**config.mk**
```make
export PLATFORM = asap7
export DESIGN_NAME = uart_receiver
export DESIGN_NICKNAME = d
export VERILOG_FILES = /design/src/rtl/uart_receiver.sv
export SDC_FILE = /design/constraint.sdc
export NUM_CORES = 1
export LEC_CHECK = 0
export ABC_AREA = 1
export BUFFER_PORTS_ARGS = -buffer_cell BUFx2_ASAP7_75t_R
export CELL_PAD_IN_SITES_DETAIL_PLACEMENT = 0
export CELL_PAD_IN_SITES_GLOBAL_PLACEMENT = 1
export CORE_UTILIZATION = 43
export CORNER = TC
export DETAILED_ROUTE_END_ITERATION = 16
export GPL_TIMING_DRIVEN = 0
export PLACE_DENSITY_LB_ADDON = 0.05
export SLEW_MARGIN = 20
export SYNTH_ARGS = -nofsm -noshare
export SYNTH_HDL_FRONTEND = slang
export SYNTH_SLANG_ARGS = --single-unit
export TNS_END_PERCENT = 100
```
**constraint.sdc**
```tcl
# times in ps, capacitances in fF
create_clock -name clock -period 1240 [get_ports clock]
set_clock_uncertainty 20 [all_clocks]
set_input_delay 62 -clock clock [delete_from_list [all_inputs] [get_ports clock]]
set_output_delay 62 -clock clock [all_outputs]
set_load 2 [all_outputs]
```
**src/rtl/uart_receiver.sv**
```systemverilog
// 8N1 serial receiver with a small byte FIFO, read by the core through two
// memory-mapped registers (DATA pops a byte, STATUS reports flags).
module uart_receiver #(
    parameter int          CLOCK_HZ    = 27000000,
    parameter int          BAUD        = 115200,
    parameter int          FIFO_DEPTH  = 16,
    parameter logic [15:0] DATA_ADDR   = 16'hF010,
    parameter logic [15:0] STATUS_ADDR = 16'hF011
) (
    input  logic        clock,
    input  logic        reset,
    input  logic        rx,
    input  logic [15:0] mmio_addr,
    input  logic        mmio_read,
    output logic [7:0]  mmio_rdata,
    output logic        mmio_hit,
    output logic        rx_valid
);

    localparam int CLKS_PER_BIT = CLOCK_HZ / BAUD;
    // Counter only ever holds values up to CLKS_PER_BIT-1.
    localparam int CW   = $clog2(CLKS_PER_BIT);
    localparam int PW   = $clog2(FIFO_DEPTH);
    localparam int CNTW = PW + 1;

    localparam logic [CW-1:0]   HALF_LOAD = CW'(CLKS_PER_BIT / 2 - 1);
    localparam logic [CW-1:0]   FULL_LOAD = CW'(CLKS_PER_BIT - 1);
    localparam logic [CNTW-1:0] DEPTH_CNT = CNTW'(FIFO_DEPTH);

    typedef enum logic [2:0] {IDLE, START, DATA, STOP, WAIT_HIGH} state_t;

    logic            rx_meta_reg;
    logic            rxs_reg;

    state_t          state_reg, state_next;
    logic [CW-1:0]   cnt_reg, cnt_next;
    logic [2:0]      idx_reg, idx_next;
    logic [7:0]      shift_reg, shift_next;
    logic            push;
    logic            frame_err;

    logic [7:0]      mem [FIFO_DEPTH];
    logic [PW-1:0]   wr_ptr_reg, rd_ptr_reg;
    logic [CNTW-1:0] count_reg;
    logic            ferr_reg, ovr_reg;

    logic            empty, full;
    logic            data_rd, status_rd;
    logic            pop, push_ok, overrun;
    logic [7:0]      status;

    // Two-flop synchronizer for the asynchronous pin; idles high out of reset.
    always_ff @(posedge clock) begin
        if (!reset) begin
            rx_meta_reg <= 1'b1;
            rxs_reg     <= 1'b1;
        end else begin
            rx_meta_reg <= rx;
            rxs_reg     <= rx_meta_reg;
        end
    end

    // Receive FSM state and datapath registers.
    always_ff @(posedge clock) begin
        if (!reset) begin
            state_reg <= IDLE;
            cnt_reg   <= '0;
            idx_reg   <= '0;
            shift_reg <= '0;
        end else begin
            state_reg <= state_next;
            cnt_reg   <= cnt_next;
            idx_reg   <= idx_next;
            shift_reg <= shift_next;
        end
    end

    // Next-state logic: mid-bit sampling driven by a down-counter that expires at zero.
    always_comb begin
        state_next = state_reg;
        cnt_next   = cnt_reg;
        idx_next   = idx_reg;
        shift_next = shift_reg;
        push       = 1'b0;
        frame_err  = 1'b0;
        case (state_reg)
            IDLE: begin
                if (!rxs_reg) begin
                    cnt_next   = HALF_LOAD;
                    state_next = START;
                end
            end
            START: begin
                if (cnt_reg == '0) begin
                    if (rxs_reg) begin
                        // Line went back high before mid-start: glitch, ignore it.
                        state_next = IDLE;
                    end else begin
                        cnt_next   = FULL_LOAD;
                        idx_next   = 3'd0;
                        state_next = DATA;
                    end
                end else begin
                    cnt_next = cnt_reg - 1'b1;
                end
            end
            DATA: begin
                if (cnt_reg == '0) begin
                    shift_next[idx_reg] = rxs_reg;
                    cnt_next            = FULL_LOAD;
                    if (idx_reg == 3'd7) begin
                        state_next = STOP;
                    end else begin
                        idx_next = idx_reg + 3'd1;
                    end
                end else begin
                    cnt_next = cnt_reg - 1'b1;
                end
            end
            STOP: begin
                if (cnt_reg == '0) begin
                    if (rxs_reg) begin
                        push       = 1'b1;
                        state_next = IDLE;
                    end else begin
                        // Low stop bit: drop the byte and wait out any break.
                        frame_err  = 1'b1;
                        state_next = WAIT_HIGH;
                    end
                end else begin
                    cnt_next = cnt_reg - 1'b1;
                end
            end
            WAIT_HIGH: begin
                if (rxs_reg) begin
                    state_next = IDLE;
                end
            end
            default: state_next = IDLE;
        endcase
    end

    // Bus decode and FIFO handshake; a pop frees a slot for a same-cycle push.
    always_comb begin
        empty     = (count_reg == '0);
        full      = (count_reg == DEPTH_CNT);
        data_rd   = mmio_read && (mmio_addr == DATA_ADDR);
        status_rd = mmio_read && (mmio_addr == STATUS_ADDR);
        pop       = data_rd && !empty;
        push_ok   = push && (!full || pop);
        overrun   = push && !push_ok;
        status    = {4'b0000, ferr_reg, ovr_reg, full, !empty};
    end

    // FIFO storage write port.
    always_ff @(posedge clock) begin
        if (reset && push_ok) begin
            mem[wr_ptr_reg] <= shift_reg;
        end
    end

    // FIFO pointers and occupancy; pointers wrap naturally at the power-of-two depth.
    always_ff @(posedge clock) begin
        if (!reset) begin
            wr_ptr_reg <= '0;
            rd_ptr_reg <= '0;
            count_reg  <= '0;
        end else begin
            if (push_ok) begin
                wr_ptr_reg <= wr_ptr_reg + 1'b1;
            end
            if (pop) begin
                rd_ptr_reg <= rd_ptr_reg + 1'b1;
            end
            case ({push_ok, pop})
                2'b10:   count_reg <= count_reg + 1'b1;
                2'b01:   count_reg <= count_reg - 1'b1;
                default: count_reg <= count_reg;
            endcase
        end
    end

    // Sticky error flags: a status read clears them, but a new event in the same cycle wins.
    always_ff @(posedge clock) begin
        if (!reset) begin
            ferr_reg <= 1'b0;
            ovr_reg  <= 1'b0;
        end else begin
            ferr_reg <= frame_err | (ferr_reg & !status_rd);
            ovr_reg  <= overrun   | (ovr_reg  & !status_rd);
        end
    end

    // Registered read port: one-cycle latency, data holds when not addressed.
    always_ff @(posedge clock) begin
        if (!reset) begin
            mmio_rdata <= 8'h00;
            mmio_hit   <= 1'b0;
        end else if (data_rd) begin
            mmio_rdata <= empty ? 8'h00 : mem[rd_ptr_reg];
            mmio_hit   <= 1'b1;
        end else if (status_rd) begin
            mmio_rdata <= status;
            mmio_hit   <= 1'b1;
        end else begin
            mmio_hit   <= 1'b0;
        end
    end

    assign rx_valid = !empty;

endmodule

```
After elaboration in Yosys (flattened, before gate mapping). Memory sizes are Yosys's and may differ from the RTL's. A register that Yosys moved wholly into a read port is not among the register bits. Index checks and enable logic that the tools add are counted.

Memories: 1. Input port bits: 20. Output and inout port bits: 10. Memory bits (read-only): 0. Bits in writable memories: 128. Logic and storage cells: 108. Bits in registers: 48. Latch bits: 0.

$mul: 0. Shift operators: 0. Equality and inequality tests: 20. Mux-type cells: 39. Order comparisons: 2. Bitwise gates (word level): 4. Add/subtract/negate cells: 6. Divide/modulo/power cells: 0. Reductions and logical operators: 23.

Memories: mem (words 16, width 8, rd ports 1, clocked after memory_dff 1, write ports 1, line 42) `logic [7:0] mem [FIFO_DEPTH];`.

Operators with widths (count): 2-to-1 mux 8 bit (8); 2-to-1 mux 3 bit (11); equality test 16 bit (second input constant) (2); case mux 8 bit (4 select lines) (1); inequality test 2 bit (second input constant) (9); case mux 3 bit (5 select lines) (1); 2-to-1 mux 1 bit (11); case mux 5 bit (2 select lines) (1); adder 4 x 1 -> 4 bit (second input constant) (2); bitwise mux 8 bit (1); logical NOT 8 bit (1); 2-to-1 mux 4 bit (2); subtractor 8 x 1 -> 8 bit (second input constant) (1); logical AND 1 bit (7); equality test 3 x 2 -> 1 bit (second input constant) (2); equality test 3 bit (second input constant) (2); case mux 3 bit (2 select lines) (1); AND reduction 6 bit (1); nonzero test 2 bit (3); adder 5 x 1 -> 5 bit (second input constant) (1); equality test 5 bit (second input constant) (1); logical NOT 5 bit (1); AND reduction 5 bit (1); subtractor 5 x 1 -> 5 bit (second input constant) (1); 17 further kinds (22).

Longest topological paths before layout. Gate-level depths: netlist of the first run.

Depth after elaboration: 8. Depth in mapped cells: 14. Gate-level depth less buffers: 14.

Worst setup path before layout of the first run. Ideal clock, no wire load.

Kind: register -> register. From: register state_reg[0]. To: register count_reg[3]. Period minus slack after synthesis: 424.3 ps. Setup slack: 815.7 ps. Buffers on the path: 0. Stages on the path, launching flop included: 12. Arrival: 382.8 ps. Required time: 1198.5 ps. Library setup time: 21.5 ps. Path through: DFFHQNx1 > INVx1 > AND3x1 > AND4x1 > NOR2x1 > FAx1 > INVx1 > FAx1 > XNOR2x2 > AND3x1 > OAI21x1 > AOI21x1.

Cells in the longest elaborated chain, start to end: 5. Elaborated cells between the ends (all ways): 7. Those cells by class: eq/ne (3); mux (2); reduce/logical (2).

Ends and longest elaborated chain: start: declaration (line 35) `state_t state_reg, state_next;`; start signal: assignment (line 71) `state_reg <= state_next;`; equality test 3 x 2 -> 1 bit * (line 86) `case (state_reg)`; 2-to-1 mux 1 bit * (line 86); logical AND 1 bit * (line 150) `push_ok = push && (!full || pop);`; equality test 2 x 1 -> 1 bit or equality test 2 bit (tied branches) (line 175) `case ({push_ok, pop})`; case mux 5 bit (2 select lines) or nonzero test 2 bit (tied branches); end signal: assignment (line 176) `2'b10: count_reg <= count_reg + 1'b1;`; end signal: assignment (line 177) `2'b01: count_reg <= count_reg - 1'b1;`; end signal: assignment (line 178) `default: count_reg <= count_reg;`; end: declaration (line 44) `logic [CNTW-1:0] count_reg;`.

Every way passes the cells marked *; elsewhere a longest branch is shown, timed or not. A chain may end at the register's enable or synchronous reset.

Final worst setup path of the first run. Same ends and word-level chain as after synthesis.

==> reports/qor.csv, run 1 <==
metric,value,unit
outcome,completed,
Placer Congestion,0.599,
DIE AREA,406,um^2
worst skew pair latency,90,ps
Final HPWL DP,2840,um
Routed Antenna Nets,0,
Yosys top cell by area,DFFHQNx1,
Mapped Nets,1178,
cts repair resizes,0,
register area,52.5,um^2
Synth cell types,31,
post-CTS setup buffer count,0,
min-delay src,rx,
Rows,66,
DR pass1 iterations,3,
internal power,0.287,mW
DRC marker count from the first detailed-route iteration,289,
Area Growth Syn to Fin,8.63,%
Post-synth top cells,"AO21x1 (299), DFFHQNx1 (180), NAND2x1 (179), OR4x1 (129), BUFx2 (72)",
Hold WC Path Type,in2reg,
Crit Path Max Fanout,5,
Startpoint Class,flip-flop,
Crit Path Class,reg2reg,
largest net degree at the start of global routing,17,
most frequent cell after synthesis,AO21x1,
top cell type's share of synthesized area,0.371,
Seq cells post-synth,180,
Synth Area per Inst,0.123,um^2
total gr overflow,0,
vias in the first global route,9497,
TritonCTS Buffers,17,
drt wl/cell,2.95,um
Starting Density,0.439,
Switch Pwr,0.0914,mW
sequential cell fraction of total power,0.474,
power share of the combinational group,0.099,
worst r2r src,state_reg[0]$_SDFFE_PN0P_,
"Primary FF master, synth",DFFHQNx1,
Hold Path Sink,rx_meta_reg$_SDFF_PN1_,
DRC,0,
FMAX,2170,MHz
Synth area leaders,"DFFHQNx1 (37%), AO21x1 (18%), NAND2x1 (11%)",
Fillers,1752,
Async SR Flop Fraction,0,
Post-Layout Cell Count,1353,
Max Cap Viol,0,
RSZ-0062 raised after global routing,no,
leakage,156,nW
I/O Pins,30,
Sw Share,0.241,
final period utilization,0.371,
Root Driver,BUFx4,
CP endpoint kind,flip-flop,
Clock power frac,0.427,
worst r2r path cells,11,
RR Endpoint,count_reg[3]$_SDFFE_PN0P_,
Final Hold Viols,0,
Tightest Pin Transition,111,ps
required time of the critical path,1291,ps
IO Port Bufs,29,
first-pass GRT wire length,5780,um
Syn Inst Count,1156,
core area,322,um^2
Die H,20.1,um
gr usage total,0.118,
ratio of cells with drive above 1 in the final layout,0.182,
Final Core Density,0.477,
"Cell Area, Synth",142,um^2
CTS tree,done,
Fin Setup TNS,0,ps
Tmin final,460,ps
Max transition margin,0.653,
cell depth of the worst min-delay path,4,
Die W,20.1,um
multi-input logic area,78.5,um^2
register area share after synthesis,0.371,
H-tree levels,4,
YS warnings,1,
Final setup viols,0,
CTS Sinks,180,
via/cell ratio,8.00,
clk buf depth,2,
# nets final,1230,
Largest Register,mem,
crit path DAT,511,ps
max reg flops,128,
Antenna Cells,0,
Placed Cells,1317,
vias,10821,
CTS clock-pin slew for the worst setup and hold paths,18,ps
"Slew Viols, Final",0,
Worst VDD drop,947,uV
FF-to-FF setup slack,780,ps
PwrDens,2460,mW/mm^2
final wirelength,4000,um
-- layer usage --
metal | vias to the layer above | wire length (um) | global-route usage
M1 | 4137 | - | -
M2 | 6108 | 1750 | 0.300
M3 | 534 | 1900 | 0.232
M4 | 42 | 292 | 0.0264
M5 | 0 | 51 | 0.0171
M6 | 0 | 0 | 0
M7 | - | 0 | 0
-- power groups by stage --
stage | sequential (mW) | clock, mW | combinational (mW)
CTS | 0.180 | 0.163 | 0.0375
finish | 0.180 | 0.162 | 0.0373
global placement | 0.186 | 0 | 0.0370
floorplan | 0.185 | 0 | 0.0323
detailed placement | 0.186 | 0 | 0.0372
global route | 0.180 | 0.168 | 0.0393
-- per-stage QoR --
stage	hold slack [ps]	instance area [um^2]	setup slack (ps)	total power, mW
finish	10.0	154	780	0.379
global route	6.17	154	762	0.386
CTS	0.185	154	782	0.380
detailed placement	27.4	148	778	0.223
global placement	26.3	148	778	0.223
floorplan	25.7	142	816	0.218
-- worst max-delay path, stage by stage, from the launching register on --
cell and delay (ps):
DFFHQNx1 65, INVx1 31, AND3x1 50, AND4x1 54
NOR2x1 38, FAx1 46, INVx1 22, FAx1 27
XNOR2x2 35, AND3x1 28, OAI21x1 12, AOI21x1 13
-- repair_timing --
| item | 4_1_cts | 5_1_grt |
|---|---|---|
| hold endpoints to repair | 3 | 2 |
| setup endpoints to repair | 0 | 0 |
| hold buffers | 3 | 1 |
-- cell usage in the layout (no fill, tap or decap), drive strengths merged, types with 7 or more instances in the layout --
master    n
NAND3     8
INV      58
OAI21    12
AO21    299
OA21     15
OR4     129
AOI21    46
NOR2     48
OR3      21
AND3     21
OA211     7
BUF     160
DFFHQN  180
NAND2   180
AND2     17
-- cell type report --
cell class,instances,share of cell area
clock buffer,30,0.0376
multi-input combinational,823,0.510
clock inverter,2,0.00114
buffer,97,0.0529
inverter,56,0.0161
timing repair buffer,33,0.0156
sequential,180,0.341
tap,132,0.0250
-- worst max path at each step --
stage          depth (start not counted)  slack [ps]                         to                      start
6_report                              11         780  count_reg[3]$_SDFFE_PN0P_  state_reg[0]$_SDFFE_PN0P_
2_1_floorplan                         11         816  count_reg[3]$_SDFFE_PN0P_  state_reg[0]$_SDFFE_PN0P_
5_1_grt                               11         762  count_reg[3]$_SDFFE_PN0P_  state_reg[0]$_SDFFE_PN0P_
3_5_place_dp                          14         778  count_reg[3]$_SDFFE_PN0P_               mmio_addr[8]
4_1_cts                               11         782  count_reg[3]$_SDFFE_PN0P_  state_reg[0]$_SDFFE_PN0P_
3_3_place_gp                          14         778  count_reg[3]$_SDFFE_PN0P_               mmio_addr[8]
-- logic make-up (layout without fill, tap and decap cells) --
kind of cell             count (synthesis)  in the layout  synth area share
AND/OR/NAND/NOR                        434            434             0.293
flip-flops                             180            180             0.371
buffers and inverters                  153            218            0.0750
XOR/XNOR                                 6              6           0.00680
AO/OA/AOI/OAI                          381            381             0.252
adder cells (fa/ha/maj)                  2              2           0.00288
(Power assumes the default switching activity.)
==> run 2, diff against run 1 <==
- clock period: 1240 -> 410 ps (I/O delays scaled with it)
==> run 2 against run 1 <==
Compared with the run above: critical path depth is 1 lower; setup slack worse by 770 ps; via count is 1.7% higher; sequential cell count stayed put; die area stayed put; final cell count is 2.4% higher; total power grew to 3.0 times the previous value; fmax is 16% higher; clock power grew to 2.8 times the previous value; largest power group unchanged; highest routed layer unchanged.
==> reports/qor.csv, run 2 (synthesized netlist as in run 1, its figures left out) <==
metric,value,unit,change
# nets final,1262,,+2.6%
TritonCTS Buffers,17,,unchanged
total power,1.13,mW,+200%
Starting Density,0.439,,unchanged
Antenna Cells,0,,unchanged
Placed Cells,1317,,unchanged
Post-Layout Cell Count,1385,,+2.4%
Crit Path Max Fanout,5,,unchanged
worst skew pair latency,89,ps,about the same
outcome,completed,,
crit path DAT,450,ps,-62 ps
total gr overflow,0,,unchanged
vias in the first global route,9678,,+1.9%
leakage,161,nW,+3.1%
core area,322,um^2,unchanged
Max Cap Viol,0,,unchanged
gr usage total,0.120,,+0.00193
Final setup viols,0,,unchanged
I/O Pins,30,,unchanged
clk buf depth,2,,unchanged
Max transition margin,0.647,,-0.00619
"most common cell after layout, fill and taps aside",AO21x1,,
DIE AREA,406,um^2,unchanged
DRC marker count from the first detailed-route iteration,203,,-30%
CTS clock-pin slew for the worst setup and hold paths,18,ps,about the same
Final HPWL DP,2850,um,+0.62%
Placer Congestion,0.597,,-0.40%
"Slew Viols, Final",0,,unchanged
IO Port Bufs,29,,unchanged
required time of the critical path,462,ps,-830 ps
Root Driver,BUFx4,,
Rows,66,,unchanged
FMAX,2510,MHz,+16%
drt wl/cell,2.92,um,-1.1%
Die H,20.1,um,unchanged
CTS Sinks,180,,unchanged
DR pass1 iterations,4,,+1
max reg flops,128,,unchanged
CTS tree,done,,
CP endpoint kind,flip-flop,,
first-pass GRT wire length,5850,um,+1.2%
Die W,20.1,um,unchanged
Largest Register,mem,,
DRC,0,,unchanged
Tightest Pin Transition,113,ps,+1.98 ps
final period utilization,0.971,,+0.600
PwrDens,7200,mW/mm^2,+190%
H-tree levels,4,,unchanged
final wirelength,4050,um,+1.2%
Final Hold Viols,0,,unchanged
Crit Path Class,reg2reg,,
ratio of cells with drive above 1 in the final layout,0.210,,+0.0281
most frequent cells in the layout,"AO21x1 (299), NAND2x1 (179), DFFHQNx1 (178)",,
largest net degree at the start of global routing,17,,unchanged
Tmin final,398,ps,-62.0 ps
vias,11010,,+1.7%
via/cell ratio,7.95,,-0.60%
Routed Antenna Nets,0,,unchanged
Hold WC Path Type,in2reg,,
Worst VDD drop,3070,uV,+220%
Area Growth Syn to Fin,10.5,%,
Startpoint Class,flip-flop,,
-- run 2: per-stage QoR --
stage	setup slack [ps]	area, um^2	hold slack [ps]	utilization	TNS (ps)
after floorplan	0.689	142	11.2	-	0
after global placement	-30.6	148	26.2	0.458	-30.6
after detailed placement	-24.0	148	26.1	0.458	-24.0
after CTS	2.30	155	5.20	0.480	0
after global routing	-1.50	156	6.43	0.485	-1.50
final	11.7	156	7.36	0.485	0
-- run 2: worst max-delay path: stages, from the launching register on --
cell and delay (ps):
DFFHQNx1 69, AND4x2 48, AND4x2 51, NOR2x2 24, FAx1 32, INVx1 20, FAx1 27, XNOR2x2 35
AND3x1 28, OAI21x1 12, AOI21x1 13
-- run 2: timing repair --
item / CTS / global route
hold buffers: 17 / 0
pin swaps: 1 / 6
gates resized for setup: 3 / 4
gates cloned: 0 / 0
setup endpoints to repair: 1 / 124
setup buffers: 3 / 16
hold endpoints to repair: 36 / 0
-- run 2: final timing paths --
kind                                 to  slack, ps                    start  depth (start not counted)
max           count_reg[3]$_SDFFE_PN0P_         12  cnt_reg[0]$_SDFFE_PN0P_                         10
min          mmio_rdata[0]$_SDFFE_PN0P_          7             mmio_addr[2]                          9
max reg2reg   count_reg[3]$_SDFFE_PN0P_         12  cnt_reg[0]$_SDFFE_PN0P_                         10
min reg2reg          rxs_reg$_SDFF_PN1_         25   rx_meta_reg$_SDFF_PN1_                          1
-- run 2: metal layers --
| metal | routed length, um | up-vias | global-route usage |
|---|---|---|---|
| M1 | - | 4200 | - |
| M7 | 0 | - | 0 |
| M6 | 0 | 0 | 0 |
| M4 | 330 | 49 | 0.0319 |
| M5 | 51 | 0 | 0.0168 |
| M3 | 1940 | 578 | 0.238 |
| M2 | 1720 | 6183 | 0.297 |
-- run 2: final cells by class --
cell class                      instances  area (um^2)
Fill cell                            1730          166
Multi-Input combinational cell        823         78.8
Sequential cell                       180         52.5
Buffer                                 97         8.14
Timing Repair Buffer                   65         5.07
Clock buffer                           25         4.86
Tap cell                              132         3.85
Inverter                               56         2.51
Clock inverter                          7        0.685
-- run 2: where the power goes --
group          switching [mW]  internal [mW]
sequential            0.00921          0.532
clock                   0.209          0.251
combinational          0.0693         0.0549
total                   0.288          0.838
==> run 3, diff against run 2 <==
- HOLD_SLACK_MARGIN: not set -> 12.0
- clock period: 410 -> 360 ps (I/O delays scaled with it)
==> run 3 against run 2 <==
Compared with the run above: the run now ends with setup timing unresolved; hold slack better by 8.2 ps; combinational power is 33% higher; critical path depth stayed put; non-clock buffer count is 36 higher; die area stayed put; sequential cell count stayed put; fmax is 7.9% higher; critical path type unchanged; largest cell class unchanged.
==> reports/qor.csv, run 3 (synthesized netlist as in run 1, its figures left out) <==
metric,value,unit,change
outcome,"finished, violations left",,
failing checks,setup timing,,
clk buf depth,2,,unchanged
most frequent cells in the layout,"AO21x1 (299), DFFHQNx1 (179), NAND2x1 (178)",,
ratio of cells with drive above 1 in the final layout,0.234,,+0.0238
Startpoint Class,flip-flop,,
Hold Path Sink,mmio_hit$_SDFF_PN0_,,
Root Driver,BUFx4,,
Routed Antenna Nets,0,,unchanged
Max Cap Viol,0,,unchanged
drt wl/cell,2.90,um,-0.80%
"most common cell after layout, fill and taps aside",AO21x1,,
Final Instance Area,161,um^2,+2.6%
WL M3,1860,um,-4.0%
CP max stage cell,DFFHQNx1,,
Final HPWL DP,2820,um,-1.2%
DRC marker count from the first detailed-route iteration,369,,+82%
final wirelength,4110,um,+1.7%
worst r2r path cells,10,,unchanged
total gr overflow,0,,unchanged
Crit Path Class,reg2reg,,
core area,322,um^2,unchanged
RSZ-0062 raised after global routing,yes,,
DRC,0,,unchanged
total power,1.35,mW,+19%
Final setup viols,1,,+1
vias,11365,,+3.2%
min-delay src,mmio_addr[7],,
Fillers,1809,,+4.6%
worst skew pair latency,90,ps,about the same
worst r2r src,cnt_reg[0]$_SDFFE_PN0P_,,
Area Growth Syn to Fin,13.4,%,
Tmin final,369,ps,-29.3 ps
first-pass GRT wire length,5910,um,+0.96%
Final Hold Viols,0,,unchanged
crit-path leading delay family,simple AND/OR/NAND/NOR gates,,
largest net degree at the start of global routing,17,,unchanged
Largest Register,mem,,
via/cell ratio,8.00,,+0.68%
FF-to-FF setup slack,-9,ps,-21 ps
Tightest Pin Transition,109,ps,-4.34 ps
DR pass1 iterations,4,,unchanged
critical path's largest stage delay,66,ps,-2 ps
max reg flops,128,,unchanged
Max Used Layer,M7,,
FMAX,2710,MHz,+7.9%
Antenna Cells,0,,unchanged
Max transition margin,0.660,,+0.0136
vias in the first global route,9679,,+0.010%
CTS Sinks,180,,unchanged
RR Endpoint,count_reg[3]$_SDFFE_PN0P_,,
Worst VDD drop,3660,uV,+19%
DIE AREA,406,um^2,unchanged
H-tree levels,4,,unchanged
CTS clock-pin slew for the worst setup and hold paths,19,ps,about the same
Final Core Density,0.498,,+0.0128
Die W,20.1,um,unchanged
DRT M2 WL,1810,um,+4.9%
IO Port Bufs,29,,unchanged
I/O Pins,30,,unchanged
cell depth of the worst min-delay path,7,,-2
Placement Setup Slack,-52.5,ps,-28.6 ps
CP Cell Sequence,"AND4x2, AND4x2, NOR2x2, FAx1, INVx1, FAx1, XNOR2x2, AOI21x1, OAI21x1, AOI21x1",,
"Slew Viols, Final",0,,unchanged
Starting Density,0.439,,unchanged
Die H,20.1,um,unchanged
CP endpoint kind,flip-flop,,
TritonCTS Buffers,17,,unchanged
"crit path setup slack, layout",-8.96,ps,-20.7 ps
M4 WL,379,um,+15%
PwrDens,8380,mW/mm^2,+16%
required time of the critical path,412,ps,-50 ps
final period utilization,1.02,,+0.0535
gr usage total,0.120,,about the same
Crit Path Max Fanout,4,,-1
crit path DAT,421,ps,-29 ps
leakage,170,nW,+5.9%
crit path buf inv count,1,,unchanged
Hold WC Path Type,in2reg,,
Placer Congestion,0.609,,+2.1%
Rows,66,,unchanged
post-placement cell area,148,um^2,+0.23%
CTS tree,done,,
# nets final,1298,,+2.9%
-- run 3: cell count changes in the layout (fill, tap and decap cells not counted), sizes merged --
cell,previous run,this run
BUF,187,223
INV,63,62
-- run 3: how the worst max path moves through the flow --
| stage | cells after the start | from | slack, ps | to |
|---|---|---|---|---|
| floorplan | 11 | state_reg[0]$_SDFFE_PN0P_ | -29 | count_reg[3]$_SDFFE_PN0P_ |
| global placement | 10 | cnt_reg[0]$_SDFFE_PN0P_ | -51 | mem[15][6]$_DFFE_PP_ |
| detailed placement | 10 | cnt_reg[0]$_SDFFE_PN0P_ | -53 | mem[15][3]$_DFFE_PP_ |
| CTS | 10 | cnt_reg[7]$_SDFFE_PN0P_ | -9 | count_reg[3]$_SDFFE_PN0P_ |
| global route | 10 | cnt_reg[0]$_SDFFE_PN0P_ | -22 | count_reg[3]$_SDFFE_PN0P_ |
| finish | 10 | cnt_reg[0]$_SDFFE_PN0P_ | -9 | count_reg[3]$_SDFFE_PN0P_ |
-- run 3: area by class of cell --
cell class	instances	area (um^2)	area share
clock inverter	6	0.569	0.00354
multi-input combinational	823	78.9	0.491
inverter	56	2.54	0.0158
tap	132	3.85	0.0240
timing repair buffer	101	8.24	0.0513
sequential	180	52.5	0.327
clock buffer	25	5.48	0.0341
buffer	97	8.51	0.0530
-- run 3: layer usage --
metal,vias up,track usage
M1,4272,-
M2,6380,0.316
M3,659,0.225
M4,48,0.0269
M5,4,0.0180
M6,2,0
M7,-,0
-- run 3: power breakdown --
group / total (mW) / internal, mW / switching [mW]
Sequential: 0.614 / 0.606 / 0.00803
Clock: 0.567 / 0.329 / 0.238
Combinational: 0.165 / 0.0782 / 0.0866
-- run 3: worst min-delay path, cell delays in order --
cell and delay [ps]:
BUFx2 15, NOR2x1 8, AND2x2 19, NAND2x1 14, NOR2x2 19, AND2x2 25, BUFx2 18
-- run 3: per-stage QoR --
stage / instances / hold slack (ps) / TNS, ps
2_1_floorplan: 1156 / 8.67 / -31.9
3_3_place_gp: 1317 / 25.2 / -5262
3_5_place_dp: 1317 / 25.3 / -5361
4_1_cts: 1406 / 12.5 / -9.48
5_1_grt: 1420 / 12.3 / -42.1
6_report: 1420 / 15.5 / -8.96
-- run 3: what timing repair did --
item                                    4_1_cts  5_1_grt
setup buffers                                26       11
hold buffers                                 32        0
resized for setup                             4       23
endpoints found under the hold margin        74        0
endpoints found under the setup margin      133      129
gates cloned                                  0        3
pin swaps                                     9        8
